### src/rtl/cpu_mc_control.sv
// cpu_mc_control: multi-cycle LEGv8-subset control FSM with bounded memory waits
// and saturating cycle/instruction performance counters.
module cpu_mc_control #(
    parameter int MEM_TIMEOUT = 16,
    parameter int CNT_W       = 32
) (
    input  logic             clk,
    input  logic             rst_n,
    input  logic             start,
    input  logic [10:0]      inst31_21,
    input  logic             i_ready,
    input  logic             d_ready,
    input  logic             zero,
    output logic             i_req,
    output logic             ir_write,
    output logic             pc_write,
    output logic             pc_src,
    output logic             Reg2Loc,
    output logic             MemRead,
    output logic             MemWrite,
    output logic             MemtoReg,
    output logic [1:0]       ALUOp,
    output logic [1:0]       ALUSrc,
    output logic             RegWrite,
    output logic [2:0]       state,
    output logic             halted,
    output logic             illegal,
    output logic             timeout,
    output logic [CNT_W-1:0] cycle_count,
    output logic [CNT_W-1:0] instr_count
);
    typedef enum logic [2:0] {IDLE, FETCH, DECODE, EXEC, MEM, WB, HALT, ERROR} state_t;
    localparam logic [7:0] TMO = 8'(MEM_TIMEOUT);

    state_t           state_q, state_d;
    logic [10:0]      op_q, op_d;
    logic [7:0]       wait_q, wait_d;
    logic             halted_q, halted_d, illegal_q, illegal_d, timeout_q, timeout_d;
    logic [CNT_W-1:0] cyc_q, cyc_d, ins_q, ins_d;

    logic is_ldur, is_stur, is_rtype, is_addi, is_cbz, is_cbnz, is_b, is_halt, is_br, mem_op, legal;
    logic in_exec, in_mem, in_wb, waiting, expired;

    assign is_ldur  = op_q == 11'b11111000010;
    assign is_stur  = op_q == 11'b11111000000;
    assign is_rtype = op_q == 11'b10001011000 || op_q == 11'b11001011000 ||
                      op_q == 11'b10001010000 || op_q == 11'b10101010000;
    assign is_addi  = op_q[10:1] == 10'b1001000100;
    assign is_cbz   = op_q[10:3] == 8'b10110100;
    assign is_cbnz  = op_q[10:3] == 8'b10110101;
    assign is_b     = op_q[10:5] == 6'b000101;
    assign is_halt  = op_q == 11'b11111111111;
    assign is_br    = is_b || is_cbz || is_cbnz;
    assign mem_op   = is_ldur || is_stur;
    assign legal    = is_rtype || is_addi || mem_op || is_br || is_halt;

    assign in_exec = state_q == EXEC;
    assign in_mem  = state_q == MEM;
    assign in_wb   = state_q == WB;

    always_comb begin
        i_req    = state_q == FETCH;
        ir_write = i_req && i_ready;
        ALUOp    = !in_exec ? 2'b00 : (is_rtype || is_addi) ? 2'b10 : (is_cbz || is_cbnz) ? 2'b01 : 2'b00;
        ALUSrc   = ((in_exec || in_mem) && mem_op) ? 2'b01 : (in_exec && is_addi) ? 2'b10 : 2'b00;
        Reg2Loc  = (in_exec && (is_stur || is_cbz || is_cbnz)) || (in_mem && is_stur);
        MemRead  = in_mem && is_ldur;
        MemWrite = in_mem && is_stur;
        pc_write = (in_exec && is_br) || (MemWrite && d_ready) || in_wb;
        pc_src   = in_exec && (is_b || (is_cbz && zero) || (is_cbnz && !zero));
        RegWrite = in_wb;
        MemtoReg = in_wb && is_ldur;
    end

    // A request that is still unanswered after MEM_TIMEOUT wait cycles is fatal
    assign waiting = (i_req && !i_ready) || (in_mem && !d_ready);
    assign expired = waiting && wait_q == TMO;

    always_comb begin
        state_d = state_q;
        case (state_q)
            IDLE:   state_d = start ? FETCH : IDLE;
            FETCH:  state_d = i_ready ? DECODE : expired ? ERROR : FETCH;
            DECODE: state_d = !legal ? ERROR : is_halt ? HALT : EXEC;
            EXEC:   state_d = mem_op ? MEM : is_br ? FETCH : WB;
            MEM:    state_d = d_ready ? (is_ldur ? WB : FETCH) : expired ? ERROR : MEM;
            WB:     state_d = FETCH;
            HALT:   state_d = HALT;
            ERROR:  state_d = ERROR;
        endcase
        op_d      = ir_write ? inst31_21 : op_q;
        wait_d    = waiting ? wait_q + 8'd1 : 8'd0;
        halted_d  = halted_q || (state_q == DECODE && legal && is_halt);
        illegal_d = illegal_q || (state_q == DECODE && !legal);
        timeout_d = timeout_q || expired;
        cyc_d     = (state_q inside {FETCH, DECODE, EXEC, MEM, WB} && !(&cyc_q)) ? cyc_q + CNT_W'(1) : cyc_q;
        ins_d     = (pc_write && !(&ins_q)) ? ins_q + CNT_W'(1) : ins_q;
    end

    always_ff @(posedge clk or negedge rst_n) begin
        if (!rst_n) begin
            state_q   <= IDLE;
            op_q      <= '0;
            wait_q    <= '0;
            halted_q  <= 1'b0;
            illegal_q <= 1'b0;
            timeout_q <= 1'b0;
            cyc_q     <= '0;
            ins_q     <= '0;
        end else begin
            state_q   <= state_d;
            op_q      <= op_d;
            wait_q    <= wait_d;
            halted_q  <= halted_d;
            illegal_q <= illegal_d;
            timeout_q <= timeout_d;
            cyc_q     <= cyc_d;
            ins_q     <= ins_d;
        end
    end

    assign state       = state_q;
    assign halted      = halted_q;
    assign illegal     = illegal_q;
    assign timeout     = timeout_q;
    assign cycle_count = cyc_q;
    assign instr_count = ins_q;
endmodule

### config.mk
export PLATFORM = ihp-sg13g2
export DESIGN_NAME = cpu_mc_control
export DESIGN_NICKNAME = d
export VERILOG_FILES = /design/src/rtl/cpu_mc_control.sv
export SDC_FILE = /design/constraint.sdc
export NUM_CORES = 1
export LEC_CHECK = 0
export ABC_AREA = 1
export ABC_CLOCK_PERIOD_IN_PS = 4900
export BUFFER_PORTS_ARGS = -buffer_cell sg13g2_buf_1
export CORE_MARGIN = 25
export CORE_UTILIZATION = 60
export DETAILED_ROUTE_END_ITERATION = 8
export PLACE_DENSITY = 0.91
export SLEW_MARGIN = 20
export SYNTH_ARGS = -nofsm -noshare
export SYNTH_HDL_FRONTEND = slang
export SYNTH_SLANG_ARGS = --single-unit
### constraint.sdc
create_clock -name clk -period 4.9 [get_ports clk]
set_clock_uncertainty 0.05 [all_clocks]
set_input_delay 0.49 -clock clk [delete_from_list [all_inputs] [get_ports clk]]
set_output_delay 0.49 -clock clk [all_outputs]
set_load 0.02 [all_outputs]
### ihp-sg13g2_excerpts/config.mk
# Excerpt of ihp-sg13g2/config.mk
# A value set with ?= is a default, which the design's own settings replace.
export DONT_USE_CELLS += \
sg13g2_lgcp_1 \
sg13g2_sighold \
sg13g2_slgcp_1 \
sg13g2_dfrbp_2
export CORE_MARGIN ?= 17.5
export PLACE_DENSITY ?= 0.65
export MIN_ROUTING_LAYER    ?= Metal2
export MAX_ROUTING_LAYER    ?= Metal5
### ihp-sg13g2_excerpts/tech.lef
# Excerpt of ihp-sg13g2/lef/sg13g2_tech.lef
LAYER Metal1
  TYPE ROUTING ;
  DIRECTION HORIZONTAL ;
  PITCH 0.42 ;
  WIDTH 0.16 ;
END Metal1
LAYER Metal2
  TYPE ROUTING ;
  DIRECTION VERTICAL ;
  PITCH 0.48 ;
  WIDTH 0.20 ;
END Metal2
LAYER Metal3
  TYPE ROUTING ;
  DIRECTION HORIZONTAL ;
  PITCH 0.42 ;
  WIDTH 0.20 ;
END Metal3
LAYER Metal4
  TYPE ROUTING ;
  DIRECTION VERTICAL ;
  PITCH 0.48 ;
  WIDTH 0.20 ;
END Metal4
LAYER Metal5
  TYPE ROUTING ;
  DIRECTION HORIZONTAL ;
  PITCH 0.42 ;
  WIDTH 0.20 ;
END Metal5
# Excerpt of ihp-sg13g2/lef/sg13g2_stdcell.lef
SITE CoreSite
  CLASS CORE ;
  SIZE 0.48 BY 3.78 ;
END CoreSite
### ihp-sg13g2_excerpts/setRC.tcl
# Excerpt of ihp-sg13g2/setRC.tcl
# kohm/um and pF/um, for estimates until the routed wires are extracted.
set_layer_rc -layer Metal2 -resistance 2.53519E-03 -capacitance 1.69121E-04
set_layer_rc -layer Metal3 -resistance 1.54329E-03 -capacitance 1.82832E-04
set_layer_rc -layer Metal4 -resistance 6.31424E-04 -capacitance 1.66454E-04
set_layer_rc -layer Metal5 -resistance 6.84051E-04 -capacitance 8.57431E-05
set_wire_rc -signal -resistance 2.07259E-03 -capacitance 1.73072E-04
set_wire_rc -clock -resistance 2.48603E-03 -capacitance 1.44812E-04
### ihp-sg13g2_excerpts/cells.lib
/* An excerpt, not the whole library; the values are those that the flow read. It holds, for a
   selection of cell families, the type with the most instances after synthesis of the first run.
   Some cells of the worst setup path after synthesis of the first run are included. Some of that
   path's arcs have their delay table, in full. The other tables are samples, cut to their first
   index points. Everything else is left out. */
/* ihp-sg13g2/lib/sg13g2_stdcell_typ_1p20V_25C.lib */
library (sg13g2_stdcell_typ_1p20V_25C) {
  delay_model : table_lookup;
  capacitive_load_unit (1,pf);
  leakage_power_unit : "1pW";
  time_unit : "1ns";
  voltage_unit : "1V";
  nom_temperature : 25;
  nom_voltage : 1.2;
  operating_conditions (sg13g2_stdcell_typ_1p20V_25C) {
    process : 1;
    temperature : 25;
    voltage : 1.2;
  }
  power_lut_template (POWER_7x7ds1) {
    variable_1 : input_transition_time;
    variable_2 : total_output_net_capacitance;
  }
  lu_table_template (TIMING_DELAY_7x7ds1) {
    variable_1 : input_net_transition;
    variable_2 : total_output_net_capacitance;
  }
  power_lut_template (passive_POWER_7x1ds1) {
    variable_1 : input_transition_time;
  }
  cell (sg13g2_buf_4) {
    area : 14.5152;
    pin (X) {
      direction : "output";
      function : "A";
      timing () {
        related_pin : "A";
        timing_sense : positive_unate;
        timing_type : combinational;
        cell_fall (TIMING_DELAY_7x7ds1) {
          index_1 ("0.0186, 0.0966, 0.174, 0.3294, 0.6408, 1.263, 2.5074");
          index_2 ("0.001, 0.0936, 0.156, 0.2592, 0.432, 0.72, 1.2");
          values ( \
            "0.0624446, 0.126646, 0.162059, 0.219971, 0.3164, 0.47678, 0.744084", \
            "0.0998451, 0.165055, 0.200625, 0.258456, 0.354944, 0.515315, 0.782426", \
            "0.124525, 0.191821, 0.227359, 0.285247, 0.381483, 0.541902, 0.809068", \
            "0.159644, 0.231784, 0.267445, 0.325087, 0.421314, 0.581694, 0.848629", \
            "0.206049, 0.287523, 0.324136, 0.381138, 0.476863, 0.636349, 0.903047", \
            "0.260422, 0.356317, 0.393672, 0.451581, 0.546171, 0.704788, 0.970741", \
            "0.316414, 0.433542, 0.476436, 0.536923, 0.632485, 0.792146, 1.05667" \
          );
        }
      }
    }
    pin (A) {
      direction : "input";
      capacitance : 0.00370215;
      rise_capacitance : 0.0038592;
      fall_capacitance : 0.00354511;
    }
  }
  cell (sg13g2_dfrbpq_1) {
    area : 48.9888;
    cell_leakage_power : 510.516;
    pin (Q) {
      direction : "output";
      function : "IQ";
      timing () {
        related_pin : "CLK";
        timing_sense : non_unate;
        timing_type : rising_edge;
        cell_rise (TIMING_DELAY_7x7ds1) {
          index_1 ("0.0186, 0.0966, 0.174, 0.3294, 0.6408, 1.263, 2.5074");
          index_2 ("0.001, 0.0234, 0.039, 0.0648, 0.108, 0.18, 0.3");
          values ( \
            "0.156312, 0.221556, 0.264872, 0.336742, 0.456284, 0.655461, 0.98727", \
            "0.193883, 0.259702, 0.303134, 0.374646, 0.494267, 0.693571, 1.02603", \
            "0.219552, 0.28525, 0.328671, 0.400172, 0.519756, 0.718981, 1.05283", \
            "0.258003, 0.323679, 0.367198, 0.438686, 0.558207, 0.75734, 1.0894", \
            "0.313349, 0.378983, 0.422406, 0.494019, 0.613563, 0.812697, 1.14462", \
            "0.389671, 0.455303, 0.498808, 0.570266, 0.689911, 0.889149, 1.22102", \
            "0.492522, 0.55849, 0.601935, 0.673454, 0.793027, 0.992345, 1.32417" \
          );
        }
      }
    }
    pin (CLK) {
      direction : "input";
      capacitance : 0.00276968;
      rise_capacitance : 0.00296935;
      fall_capacitance : 0.00253673;
      internal_power () {
        rise_power (passive_POWER_7x1ds1) {
          index_1 ("0.0186, 0.0966");
          values ( \
            "0.0110468, 0.0106605" \
          );
        }
      }
    }
    pin (D) {
      direction : "input";
      capacitance : 0.00141962;
      rise_capacitance : 0.00140953;
      fall_capacitance : 0.00142972;
    }
    pin (RESET_B) {
      direction : "input";
      capacitance : 0.00508666;
      rise_capacitance : 0.00509659;
      fall_capacitance : 0.00507838;
    }
    ff (IQ,IQN) {
      clear : "RESET_B'";
      clocked_on : "CLK";
      next_state : "D";
    }
  }
  cell (sg13g2_inv_1) {
    area : 5.4432;
    cell_leakage_power : 63.0032;
    pin (Y) {
      direction : "output";
      function : "!(A)";
    }
    pin (A) {
      direction : "input";
      capacitance : 0.00286745;
      rise_capacitance : 0.0029192;
      fall_capacitance : 0.00281571;
    }
  }
  cell (sg13g2_nand2_1) {
    area : 7.2576;
    cell_leakage_power : 81.2456;
    pin (Y) {
      direction : "output";
      function : "!(A*B)";
      internal_power () {
        related_pin : "B";
        rise_power (POWER_7x7ds1) {
          index_1 ("0.0186, 0.0966");
          index_2 ("0.001, 0.0234, 0.039");
          values ( \
            "0.00191815, 0.00206323, 0.00203896", \
            "0.00176814, 0.00192937, 0.00193448" \
          );
        }
      }
    }
    pin (A) {
      direction : "input";
      capacitance : 0.00288593;
      rise_capacitance : 0.00292764;
      fall_capacitance : 0.00284422;
    }
    pin (B) {
      direction : "input";
      capacitance : 0.00297812;
      rise_capacitance : 0.00309603;
      fall_capacitance : 0.0028602;
    }
  }
  cell (sg13g2_nand4_1) {
    area : 10.8864;
    pin (Y) {
      direction : "output";
      function : "!(A*B*C*D)";
      timing () {
        related_pin : "A";
        timing_sense : negative_unate;
        timing_type : combinational;
        cell_fall (TIMING_DELAY_7x7ds1) {
          index_1 ("0.0186, 0.0966, 0.174, 0.3294, 0.6408, 1.263, 2.5074");
          index_2 ("0.001, 0.0234, 0.039, 0.0648, 0.108, 0.18, 0.3");
          values ( \
            "0.0571422, 0.23621, 0.358715, 0.560983, 0.899797, 1.46363, 2.40448", \
            "0.0832838, 0.269501, 0.392465, 0.595222, 0.934148, 1.49842, 2.43911", \
            "0.101703, 0.302745, 0.426483, 0.629321, 0.968394, 1.53301, 2.47339", \
            "0.128065, 0.362824, 0.492718, 0.69756, 1.03638, 1.60097, 2.54196", \
            "0.166688, 0.458366, 0.607765, 0.829731, 1.17673, 1.74079, 2.68016", \
            "0.222943, 0.598115, 0.783269, 1.04512, 1.43144, 2.02012, 2.9652", \
            "0.306275, 0.798252, 1.03454, 1.36326, 1.83016, 2.50546, 3.51282" \
          );
        }
      }
    }
    pin (A) {
      direction : "input";
      capacitance : 0.00287103;
      rise_capacitance : 0.00290247;
      fall_capacitance : 0.00283958;
    }
    pin (B) {
      direction : "input";
      capacitance : 0.00301034;
      rise_capacitance : 0.00310698;
      fall_capacitance : 0.00291369;
    }
    pin (C) {
      direction : "input";
      capacitance : 0.00302907;
      rise_capacitance : 0.00313842;
      fall_capacitance : 0.00291972;
    }
    pin (D) {
      direction : "input";
      capacitance : 0.00299934;
      rise_capacitance : 0.00312127;
      fall_capacitance : 0.00287742;
    }
  }
  cell (sg13g2_nor2_1) {
    area : 7.2576;
    cell_leakage_power : 82.9235;
    pin (Y) {
      direction : "output";
      function : "!(A+B)";
    }
    pin (A) {
      direction : "input";
      capacitance : 0.00304068;
      rise_capacitance : 0.00301218;
      fall_capacitance : 0.00306918;
    }
    pin (B) {
      direction : "input";
      capacitance : 0.00291906;
      rise_capacitance : 0.00299277;
      fall_capacitance : 0.00284534;
    }
  }
  cell (sg13g2_xnor2_1) {
    area : 14.5152;
    cell_leakage_power : 194.767;
    pin (Y) {
      direction : "output";
      function : "!(A^B)";
    }
    pin (A) {
      direction : "input";
      capacitance : 0.00562179;
      rise_capacitance : 0.00565498;
      fall_capacitance : 0.0055886;
    }
    pin (B) {
      direction : "input";
      capacitance : 0.00508831;
      rise_capacitance : 0.00510961;
      fall_capacitance : 0.00506701;
    }
  }
}
# == Yosys cells after proc, flatten, opt, wreduce, memory -nomap -nowiden ==
# Cells that the tools add are included.
# totals
register_bits,89
input_bits,17
out_inout_bits,83
# classes
add_sub_neg,3
eq_ne,19
muxes,17
n_reduce_logical,53
# op_table
cell,count
"11-bit equality test, second input constant",7
"32-bit by 1-bit adder with 32-bit output, second input constant",2
32-bit AND reduction,2
3-bit 2-to-1 mux,8
3-bit one-hot mux with 8 select lines,1
1-bit logical OR,23
1-bit logical AND,20
"8-bit equality test, second input constant",2
"3-bit equality test, second input constant",4
"10-bit equality test, second input constant",1
2-bit 2-to-1 mux,5
"8-bit by 1-bit adder with 8-bit output, second input constant",1
"8-bit by 5-bit equality test with 1-bit output, second input constant",1
8-bit 2-to-1 mux,1
"3-bit by 2-bit equality test with 1-bit output, second input constant",2
"6-bit by 3-bit equality test with 1-bit output, second input constant",1
1-bit zero test,6
5-bit nonzero test,1
"3-bit by 1-bit equality test with 1-bit output, second input constant",1
3-bit zero test,1
1-bit 2-to-1 mux,2

# == Depth between registers and ports, before layout ==
# Gate-level depths: netlist of the first run.
# logic_depth
ltp_word,11
depth_mapped,22
depth_no_buf,22

# == Least setup slack after synthesis of the first run ==
# OpenSTA, ideal clock, no wires.
# synth_path
kind,register -> register
startpoint,"reg cyc_q[0], in the netlist cycle_count[0]"
endpoint,"reg cyc_q[15], in the netlist cycle_count[15]"
t_arrival_ps,2259
t_required_ps,4732
path_slack_ps,2473
stages_incl_launch_ff,17
n_path_buf,2
period_less_slack_ps,2427
path_cell_list,dfrbpq_1 nand3_1 nor3_2 nand4_1 nor3_2 nand4_1 nor3_2 nand4_1 nor3_2 nand4_1 nor3_2 nand4_1 buf_4 nand2_2 buf_8 nand2_2 nand2_1
# synth_between
elab_chain_len,3
# synth_rtl
item,line,rtl
from (decl),39,"logic [CNT_W-1:0] cyc_q, cyc_d, ins_q, ins_d;"
from (signal assigned),117,cyc_q <= cyc_d;
branches (longest 3 deep; another with 32-bit by 1-bit adder with 32-bit output),--,
# Several ways; the timed one is not identified.
# A chain may end at the register's enable or synchronous reset.

# == Worst setup path in the final report of the first run ==
# layout_path
startpoint,"reg cyc_q[1], in the netlist cycle_count[1]"
endpoint,"reg cyc_q[1], in the netlist cycle_count[1]"
# Same word-level chain as after synthesis.

# == The excerpt's cells in the synthesized netlist of the first run ==
# synth_cells_by_type
lib_cell,count,area_um2
dfrbpq_1,89,4360.0
nand2_1,82,595.1
inv_1,76,413.7
nor2_1,62,450.0
xnor2_1,32,464.5
nand4_1,18,196.0
buf_4,6,87.1
types not in the excerpt (19),213,2191.8
total,578,8758.1

# == Cell delays on the worst setup path before layout of the first run ==
# OpenSTA, ideal clock, no wires.
# synth_launch
kind,register -> register
launch_clk_at_ns,0.0000
# synth_arcs
lib_cell,arc,edge_in_out,in_slew_ns,fanout,load_cap_pF,arc_delay_ns
dfrbpq_1,CLK -> Q,rise -> rise,0.0000,6,0.0406,0.2602
nand3_1,A -> Y,rise -> fall,0.1720,4,0.0159,0.1954
nor3_2,C -> Y,fall -> rise,0.1700,4,0.0140,0.1482
nand4_1,A -> Y,rise -> fall,0.1419,3,0.0136,0.2039
nor3_2,C -> Y,fall -> rise,0.1939,4,0.0138,0.1521
nand4_1,A -> Y,rise -> fall,0.1441,2,0.0105,0.1771
nor3_2,C -> Y,fall -> rise,0.1634,3,0.0110,0.1317
nand4_1,A -> Y,rise -> fall,0.1240,4,0.0164,0.2218
nor3_2,C -> Y,fall -> rise,0.2216,1,0.0029,0.0998
nand4_1,A -> Y,rise -> fall,0.0858,1,0.0054,0.1160
nor3_2,C -> Y,fall -> rise,0.1081,2,0.0081,0.1052
nand4_1,A -> Y,rise -> fall,0.0995,1,0.0036,0.1052
buf_4,A -> X,fall -> fall,0.0952,4,0.0161,0.1098
nand2_2,A -> Y,fall -> rise,0.0299,3,0.0261,0.0614
buf_8,A -> X,rise -> rise,0.0691,10,0.0568,0.1024
nand2_2,A -> Y,rise -> fall,0.0433,1,0.0028,0.0387
nand2_1,A -> Y,fall -> rise,0.0393,1,0.0014,0.0296
# synth_path_end
t_arrival_ns,2.2587
t_required_ns,4.7316
path_slack_ns,2.4729

==> results.yml, run 1 <==
synthesis:
  total_of_flip_flops_plus_latches_after_synthesis: 89
  synth.largest_area_cell: "sg13g2_dfrbpq_1"
  yosys.cell_types.count: 26
  leading_cell_types_by_total_area_after_synthesis: "sg13g2_dfrbpq_1, sg13g2_nand2_1, sg13g2_xnor2_1"
  synth-warning-count: 1
  synthesis.instances: 578
  synth_fp_nets: 595
  post_synth_instance_area_sq_um: 8758
  seq_area_frac_synth: 0.4978
  synth_top_area_frac: 0.4978
  syn_area_per_cell_sq_um: 15.15
sta:
  grt_setup_unrepaired: "false"
  tightest_slew_ps: 369.1
  final-hold-violation-count: 0
  max_fanout_violation_count: 1
  final_period_minus_worst_setup_slack_ps: 3294
  fin_tns_setup_ps: 0
  maxClockFrequency_ghz: 0.3036
  setup-violations-final: 0
  final_max_slew_viol_count: 0
  final_critical_path_setup_slack_ps: 1606
  max-slew-margin-rel: 0.8528
  min_period_over_period: 0.6722
cells_and_area:
  synth_to_layout_area_growth_pct: 13.09
  final_core_util: 0.7044
  final_nets: 726
  layoutNonFillerInstCount: 714
  multi_input_logic_area_sq_um: 3750
  layout.cells.most_common_list: "sg13g2_buf_1, sg13g2_dfrbpq_1, sg13g2_inv_1"
  layout.area.seq_sq_um: 4360
  nFillCells: 682
  antennaDiodeCount: 0
  mostFrequentLayoutCell: "sg13g2_buf_1"
  final_layout_size_suffix_gt1_frac: 0.09244
power_and_ir_drop:
  p_leak_nw: 307.2
  power.density_cell_area_nw_per_um2: 141.2
  totalPowerFinal_mw: 1.398
  vdd_ir_drop_max_mv: 4.602
cts:
  clkSlewWorstSetupHoldPaths_ps: 40
  cts_hold_buf: 0
  cts.sinks: 89
  cts_made_buffers: 17
  clock_tree.buffer_depth: 2
  tritoncts: "built"
  post_cts_resize_count: 0
  htreeDepth: 4
  worstSkewPairLatency_ps: 330
  cts_root_buffer: "sg13g2_buf_4"
  post-cts-setup-buffers: 0
global_route:
  gr-total-overflow: 0
  global_route_wire_length_before_repair_mm: 27.34
  grt_usage: 0.08190
  grt_start_max_net_pins: 17
  grt_pass1_vias: 4270
  initial_antenna_violation_count: 0
placed_design:
  gp_congestion: 0.5693
  place.detailed.instances: 690
  dpl.hpwl_mm: 13.96
  placement.setup.worst_slack_ps: 1662
  port-buffer-count: 99
status:
  outcome: "finished with violations"
  violations: "fanout limit"
die:
  placement_rows: 31
  fp.dieArea_sq_um: 29180
  number_of_primary_i_o_pins: 100
  placeableCoreArea_sq_um: 14060
  floorplan.initialDensity: 0.6228
  tapCellCount: 0
  die_width_um: 170.8
  die_height_um: 170.8
routing:
  via_count: 4248
  metal4_wirelength_um: 754
  drt_first_pass_iters: 4
  drt_first_iter_violations: 260
  routedWlPerCell_um: 24.30
  postRouteWirelength_mm: 17.35
  route.antenna.remaining_nets: 0
  drc_errors: 0
  metal3RoutedLength_mm: 7.002
  wl_metal2_mm: 9.591
  drt-vias-per-instance: 5.950
job:
  max_cap_violations: 0
setup_path:
  cp_data_required_time_ps: 5060
  critPathLaunchType: "flip-flop"
  critical_path_class: "reg2reg"
  path_max_fanout: 8
  critical_path.endpoint_type: "flip-flop"
  timing.critical_path.arrival_ps: 3460
min_path:
  hold_path.class: "reg2reg"
## per-layer routing
metal / share of wire / vias up / GRT usage
Metal5: 0 / - / 0
Metal1: - / 2192 / -
Metal3: 0.40 / 116 / 0.1134
Metal2: 0.55 / 1940 / 0.2250
Metal4: 0.043 / 0 / 0.002493
## final timing paths
path | slack, ps | endpoint | from | cells after the start
worst max-delay path | 1610 | cycle_count[1] | cycle_count[1] | 16
worst min-delay path | 220 | wait_q[0] | wait_q[0] | 1
worst max register to register | 1610 | cycle_count[1] | cycle_count[1] | 16
worst min register to register | 220 | wait_q[0] | wait_q[0] | 1
max in group asynchronous | 3530 | instr_count[7] | rst_n | 5
min in group asynchronous | 370 | state[0] | rst_n | 1
## critical path, stage by stage (launching register included)
cell and delay (ps):
sg13g2_dfrbpq_1 240, sg13g2_nand3_1 220, sg13g2_nor3_2 190, sg13g2_nand4_1 240, sg13g2_nor3_2 180, sg13g2_nand4_1 200
sg13g2_nor3_2 150, sg13g2_nand4_1 260, sg13g2_nor3_2 110, sg13g2_nand4_1 130, sg13g2_nor3_2 130, sg13g2_nand4_1 300
sg13g2_nand2_2 140, sg13g2_buf_1 230, sg13g2_buf_1 270, sg13g2_nand2_2 80, sg13g2_nand2_1 40
## synthesized netlist by cell type
cell / n
sg13g2_nand4_1: 18
sg13g2_nor3_1: 24
sg13g2_nor2_1: 62
sg13g2_xor2_1: 13
sg13g2_buf_8: 3
sg13g2_nand2b_1: 5
sg13g2_buf_2: 2
sg13g2_nand2_2: 34
sg13g2_or2_1: 1
sg13g2_a21oi_1: 27
sg13g2_a21o_1: 1
sg13g2_nor2_2: 5
sg13g2_inv_1: 76
sg13g2_dfrbpq_1: 89
sg13g2_nor2b_1: 8
sg13g2_o21ai_1: 14
sg13g2_nand3_1: 50
sg13g2_buf_1: 8
sg13g2_buf_4: 6
sg13g2_nand3b_1: 1
sg13g2_a22oi_1: 1
sg13g2_and2_1: 2
sg13g2_nor3_2: 10
sg13g2_nand2_1: 82
sg13g2_nor4_1: 4
sg13g2_xnor2_1: 32
## registers in the layout (all words and copies together) (netlist names)
name,count
wait_q,8
state,3
halted,1
timeout,1
op_q,11
cycle_count,32
illegal,1
instr_count,32
## layout make-up
class	instances	share of cell area
timing repair buffer	131	0.09599
sequential	89	0.4402
multi-input combinational	394	0.3786
clock inverter	7	0.003847
inverter	76	0.04177
clock buffer	17	0.03957
## metrics by stage
| step | hold WS [ps] | area (sq um) |
|---|---|---|
| after floorplan | 195.6 | 8758 |
| after global placement | 206.4 | 9475 |
| after detailed placement | 211.9 | 9475 |
| after CTS | 222.3 | 9905 |
| after global routing | 233.0 | 9905 |
| final | 224.8 | 9905 |
## where the power goes
group          switching [mW]  internal, mW
sequential                  0         0.950
clock                   0.183         0.250
combinational          0.0112       0.00365
## kinds of logic after synthesis
logic type             count (synthesis)  share of synthesized area
buffers and inverters                 95                    0.07396
AO/OA/AOI/OAI                         43                    0.04516
XOR/XNOR                              45                    0.07458
AND/OR/NAND/NOR                      306                     0.3085
flip-flops                            89                     0.4978
Power figures use the tool's default switching activity.
==> run 2, diff against run 1 <==
Settings changed: ABC_AREA 1 to 0, ABC_CLOCK_PERIOD_IN_PS 4900 to 2800, CORE_UTILIZATION 60 to 50, PLACE_DENSITY 0.91 to 0.82.
Clock period 4.9 ns to 2.8 ns, I/O delays scaled along.
==> run 2 against run 1 <==
The flow still finishes with violations (fanout limit); routed wire length shrank 12%; die area grew 7.5%; power grew to 2.5 times the previous value; non-clock buffer count shrank 8; cell area shrank 7.3%; register-to-register slack lost 680 ps; critical endpoint is now instr_count[5]; largest cell class unchanged.
==> results.yml, run 2 <==
synthesis:
  syn_area_per_cell_sq_um: 18.07
  synth_most_common_cell: "sg13g2_dfrbpq_1"
  total_of_flip_flops_plus_latches_after_synthesis: 89
  most_used_flip_flop_cell_after_synthesis: "sg13g2_dfrbpq_1"
  leading_cell_types_by_total_area_after_synthesis: "sg13g2_dfrbpq_1, sg13g2_xnor2_1, sg13g2_xor2_1"
  synthesis.instances: 447
  synth-warning-count: 1
  synth_commonest_cells: "sg13g2_dfrbpq_1, sg13g2_xnor2_1, sg13g2_nor2_1"
  seq_area_frac_synth: 0.5398
  yosys.cell_types.count: 33
  synth.largest_area_cell: "sg13g2_dfrbpq_1"
  synth_fp_nets: 464
  post_synth_instance_area_sq_um: 8078
  synth_top_area_frac: 0.5398
placed_design:
  placement.setup.worst_slack_ps: 943.6
  gp_congestion: 0.5372
  place_area_sq_um: 8753
  dpl.hpwl_mm: 12.30
  place.detailed.instances: 549
  port-buffer-count: 99
setup_path:
  path_max_fanout: 8
  critPathLaunch: "op_q[8]"
  critPathMaxStageDelay_ps: 240
  cp.depth: 9
  r2r_cells: 9
  worst_setup_path_endpoint: "instr_count[5]"
  critPathLaunchType: "flip-flop"
  cells_along_the_critical_path: "nand3b_1 -> nor4_2 -> a221oi_1 -> buf_1 -> nand2b_1 -> buf_1 -> buf_1 -> nor3_1 -> xor2_1"
  critical_path.endpoint_type: "flip-flop"
  cpMaxStageDelayCell: "sg13g2_nor4_2"
  worst-r2r-setup-slack_ps: 930
  cp_data_required_time_ps: 2950
  crit_buf_inv: 3
  worstReg2RegEnd: "instr_count[5]"
  critical_path.most_common_cell: "sg13g2_buf_1"
  crit_family: "simple AND/OR/NAND/NOR gates"
  r2r-start: "op_q[8]"
  critical_path_class: "reg2reg"
  timing.critical_path.arrival_ps: 2030
status:
  outcome: "finished with violations"
  violations: "fanout limit"
sta:
  final_max_slew_viol_count: 0
  final_period_minus_worst_setup_slack_ps: 1873
  max_fanout_violation_count: 1
  grt_setup_unrepaired: "false"
  fin_tns_setup_ps: 0
  setup-violations-final: 0
  min_period_over_period: 0.6691
  max-slew-margin-rel: 0.8228
  final_critical_path_setup_slack_ps: 926.6
  final-hold-violation-count: 0
  maxClockFrequency_ghz: 0.5338
  tightest_slew_ps: 444.3
cells_and_area:
  final_layout_size_suffix_gt1_frac: 0.04538
  antennaDiodeCount: 0
  layout.cells.most_common_list: "sg13g2_buf_1, sg13g2_dfrbpq_1, sg13g2_xnor2_1"
  layout.area.seq_sq_um: 4360
  final_core_util: 0.5831
  final_nets: 585
  postLayoutCellArea_sq_um: 9183
  multi_input_logic_area_sq_um: 3353
  mostFrequentLayoutCell: "sg13g2_buf_1"
  nFillCells: 844
  synth_to_layout_area_growth_pct: 13.68
  layoutNonFillerInstCount: 573
min_path:
  hold_path.class: "in2reg"
  hp-start: "inst31_21[10]"
routing:
  route.antenna.remaining_nets: 0
  drc_errors: 0
  metal4_wirelength_um: 234
  drt-vias-per-instance: 6.140
  wl_metal2_mm: 8.444
  drt_first_iter_violations: 178
  via_count: 3518
  drt_first_pass_iters: 4
  postRouteWirelength_mm: 15.29
  routedWlPerCell_um: 26.68
  metal3RoutedLength_mm: 6.610
cts:
  tritoncts: "built"
  cts.sinks: 89
  htreeDepth: 4
  clkSlewWorstSetupHoldPaths_ps: 30
  cts_hold_buf: 0
  post_cts_resize_count: 0
  worstSkewPairLatency_ps: 330
  cts_made_buffers: 17
  cts_root_buffer: "sg13g2_buf_4"
  post-cts-setup-buffers: 0
  clock_tree.buffer_depth: 2
global_route:
  grt_usage: 0.06750
  grt_start_max_net_pins: 17
  initial_antenna_violation_count: 0
  gr-total-overflow: 0
  global_route_wire_length_before_repair_mm: 24.06
  grt_pass1_vias: 3617
die:
  number_of_primary_i_o_pins: 100
  die_height_um: 177.1
  placement_rows: 33
  placeableCoreArea_sq_um: 15750
  floorplan.initialDensity: 0.5130
  fp.dieArea_sq_um: 31370
  die_width_um: 177.1
  tapCellCount: 0
power_and_ir_drop:
  p_leak_nw: 454.9
  vdd_ir_drop_max_mv: 22.94
  power.density_cell_area_nw_per_um2: 387.2
job:
  max_cap_violations: 0
-- run 2: metrics by stage --
step,hold WS (ps),total power [mW]
6_report,66.45,3.555
5_1_grt,61.45,3.725
4_1_cts,50.27,3.580
3_5_place_dp,229.0,2.825
3_3_place_gp,226.1,2.799
2_1_floorplan,232.0,2.621
-- run 2: cells by family (layout without fill, tap and decap cells) --
family,count (synthesis),in the layout,share of synthesized area
XOR/XNOR,61,61,0.1096
buffers and inverters,48,174,0.04515
AO/OA/AOI/OAI,33,33,0.04109
multiplexers,12,12,0.02695
flip-flops,89,89,0.5398
AND/OR/NAND/NOR,204,204,0.2374
-- run 2: area by class of cell --
type | instances | share of cell area
multi-input combinational | 310 | 0.3651
inverter | 27 | 0.01600
clock buffer | 17 | 0.04268
sequential | 89 | 0.4748
timing repair buffer | 123 | 0.09721
clock inverter | 7 | 0.004149
-- run 2: how the worst min path moves through the flow --
stage	end	slack [ps]	depth (start not counted)
after floorplan	wait_q[0]	230	1
after global placement	halted	230	1
after detailed placement	halted	230	1
after CTS	op_q[10]	50	3
after global routing	op_q[10]	60	3
final	op_q[10]	70	3
-- run 2: metal layers --
layer   track usage  part of all wire  up-vias
Metal5            0                 0        -
Metal4            0             0.015        0
Metal3       0.1008              0.43       57
Metal2       0.1779              0.55     1634
Metal1            -                 -     1827
-- run 2: report_power, final --
| part | switching (mW) | internal [mW] |
|---|---|---|
| Sequential | 0.157 | 1.98 |
| Combinational | 0.402 | 0.266 |
| Clock | 0.307 | 0.438 |
| Total | 0.866 | 2.69 |
-- run 2: worst register-to-register path, delay by kind of cell (launching register included) --
family	cells	stage delay (ps)
AOI/OAI and AO/OA	1	120
xor gates and xnor gates	1	130
buffers and inverters	3	460
DFF	1	230
and+or+nand+nor	4	750
==> run 3, diff against run 2 <==
Settings changed: ABC_CLOCK_PERIOD_IN_PS 2800 to 1500.
Clock period 2.8 ns to 1.5 ns, I/O delays scaled along.
==> run 3 against run 2 <==
The run still ends with fanout limit unresolved; clock power up 100%; sequential share of layout area shrank 4.9 points; die area is the same; first-iteration DRC count grew 66%; register-to-register slack worse by 920 ps; setup slack lost 920 ps; global-route usage grew 0.53 points; final cell count is 14% higher; core utilization increased by 6.9 points; worst hold slack better by 47 ps; routed wire length is 13% higher.
==> results.yml, run 3 (synthesis results as in run 2) <==
cells_and_area:
  antennaDiodeCount: 0
  layoutNonFillerInstCount: 652
  layout.cells.most_common_list: "sg13g2_buf_1, sg13g2_dfrbpq_1, sg13g2_xnor2_1"
  final_layout_size_suffix_gt1_frac: 0.1610
  synth_to_layout_area_growth_pct: 27.20
  mostFrequentLayoutCell: "sg13g2_buf_1"
  final_nets: 656
sta:
  grt_setup_unrepaired: "true"
  max_fanout_violation_count: 1
  final_max_slew_viol_count: 0
  min_period_over_period: 0.9977
  tightest_slew_ps: 439.0
  final_critical_path_setup_slack_ps: 3.482
  max-slew-margin-rel: 0.8249
  final-hold-violation-count: 0
  timing.hold.ws_ps: 113.3
  final_period_minus_worst_setup_slack_ps: 1497
  fin_tns_setup_ps: 0
  maxClockFrequency_ghz: 0.6682
  setup-violations-final: 0
job:
  max_cap_violations: 0
power_and_ir_drop:
  cell_internal_pwr_mw: 5.370
  totalPowerFinal_mw: 7.226
  power.combinational.fraction: 0.242
  vdd_ir_drop_max_mv: 12.07
  p_sw_mw: 1.856
  power.share.clock: 0.208
  switching_share: 0.2568
  power.density_cell_area_nw_per_um2: 703.3
  power.share.sequential: 0.550
  p_leak_nw: 405.8
setup_path:
  critPathLaunchType: "flip-flop"
  path_max_fanout: 6
  critPathMaxStageDelay_ps: 190
  critical_path.most_common_cell: "sg13g2_buf_2"
  cells_along_the_critical_path: "nand3b_1 -> nor4_2 -> a221oi_1 -> buf_2 -> nand2b_2 -> buf_2 -> nor3_1 -> xnor2_1"
  crit_family: "simple AND/OR/NAND/NOR gates"
  critical_path.endpoint_type: "flip-flop"
  cpMaxStageDelayCell: "sg13g2_dfrbpq_2"
  critical_path_class: "reg2reg"
  crit_buf_inv: 2
  cp_data_required_time_ps: 1660
  timing.critical_path.arrival_ps: 1660
placed_design:
  gp_congestion: 0.5542
  port-buffer-count: 99
  place.detailed.instances: 581
  placement.setup.worst_slack_ps: -25.60
  dpl.hpwl_mm: 12.81
cts:
  clock_tree.buffer_depth: 2
  htreeDepth: 4
  clkSlewWorstSetupHoldPaths_ps: 40
  worstSkewPairLatency_ps: 340
  cts.sinks: 89
  cts_made_buffers: 17
  tritoncts: "built"
  cts_root_buffer: "sg13g2_buf_4"
die:
  number_of_primary_i_o_pins: 100
  die_width_um: 177.1
  fp.dieArea_sq_um: 31370
  placement_rows: 33
  placeableCoreArea_sq_um: 15750
  die_height_um: 177.1
  tapCellCount: 0
  floorplan.initialDensity: 0.5130
routing:
  metal3RoutedLength_mm: 6.885
  route.antenna.remaining_nets: 0
  top_layer: "Metal4"
  drc_errors: 0
  postRouteWirelength_mm: 17.22
  drt-vias-per-instance: 5.842
  routedWlPerCell_um: 26.40
  via_count: 3809
  metal4_wirelength_um: 612
  drt_first_iter_violations: 296
  drt_first_pass_iters: 4
  wl_metal2_mm: 9.718
min_path:
  hold_path.class: "in2reg"
status:
  outcome: "finished with violations"
  violations: "fanout limit"
global_route:
  initial_antenna_violation_count: 0
  gr-total-overflow: 0
  grt_usage: 0.07278
  grt_pass1_vias: 3843
  grt_start_max_net_pins: 17
  global_route_wire_length_before_repair_mm: 25.84
==> run 3: cell types whose count changed in the layout (fill, tap and decap cells not counted), moves of 7 or more <==
cell,delta
sg13g2_buf_1,+31
sg13g2_buf_2,+23
sg13g2_dfrbpq_1,-11
sg13g2_dfrbpq_2,+11
sg13g2_dlygate4sd3_1,+11
sg13g2_nor3_1,-9
sg13g2_nor3_2,+9
sg13g2_buf_4,+7
sg13g2_buf_8,+7
sg13g2_nor4_1,-7
sg13g2_nor4_2,+7
==> run 3: per-stage QoR <==
| step | cell area [sq um] | util |
|---|---|---|
| after detailed placement | 9047 | 0.5745 |
| after global placement | 9047 | 0.5745 |
| after floorplan | 8094 | - |
| after global routing | 10270 | 0.6525 |
| after CTS | 9852 | 0.6256 |
| final | 10270 | 0.6525 |
==> run 3: final cells by class <==
class,instances,area [sq um]
Clock buffer,25,450.0
Clock inverter,7,38.10
Fill cell,769,5472
Inverter,27,156.0
Multi-Input combinational cell,310,3536
Sequential cell,89,4380
Timing Repair Buffer,194,1715
==> run 3: tightest hold or removal path, stage by stage <==
cell and delay (ps):
sg13g2_buf_1 120, sg13g2_nor2_1 60, sg13g2_a21oi_1 70, sg13g2_o21ai_1 60
==> run 3: final timing paths <==
check,start,slack (ps),end,cells past startpoint
setup / recovery,state[2],3,instr_count[8],8
hold / removal,d_ready,110,state[1],4
setup reg to reg,state[2],3,instr_count[8],8
hold reg to reg,cycle_count[3],240,cycle_count[3],1
max in group asynchronous,rst_n,870,wait_q[5],3
min in group asynchronous,rst_n,150,cycle_count[29],1
==> run 3: power by group through the flow <==
stage	clock [mW]	sequential, mW	combinational [mW]
2_1_floorplan	0	4.06	0.849
6_report	1.50	3.98	1.75
5_1_grt	1.63	4.01	1.92
3_3_place_gp	0	3.94	1.41
3_5_place_dp	0	3.96	1.45
4_1_cts	1.53	3.92	1.53
==> run 3: layer usage <==
metal   track usage  vias up
Metal3       0.1046      112
Metal5            0        -
Metal4            0        0
Metal2       0.1971     1710
Metal1            -     1987
==> run 3: repair_timing <==
item / CTS / global route
gates resized for setup: 18 / 53
pin swaps: 6 / 19
setup buffers: 9 / 19
hold endpoints to repair: 11 / 0
endpoints found under the setup margin: 22 / 52
hold buffers: 11 / 0
gates cloned: 0 / 0
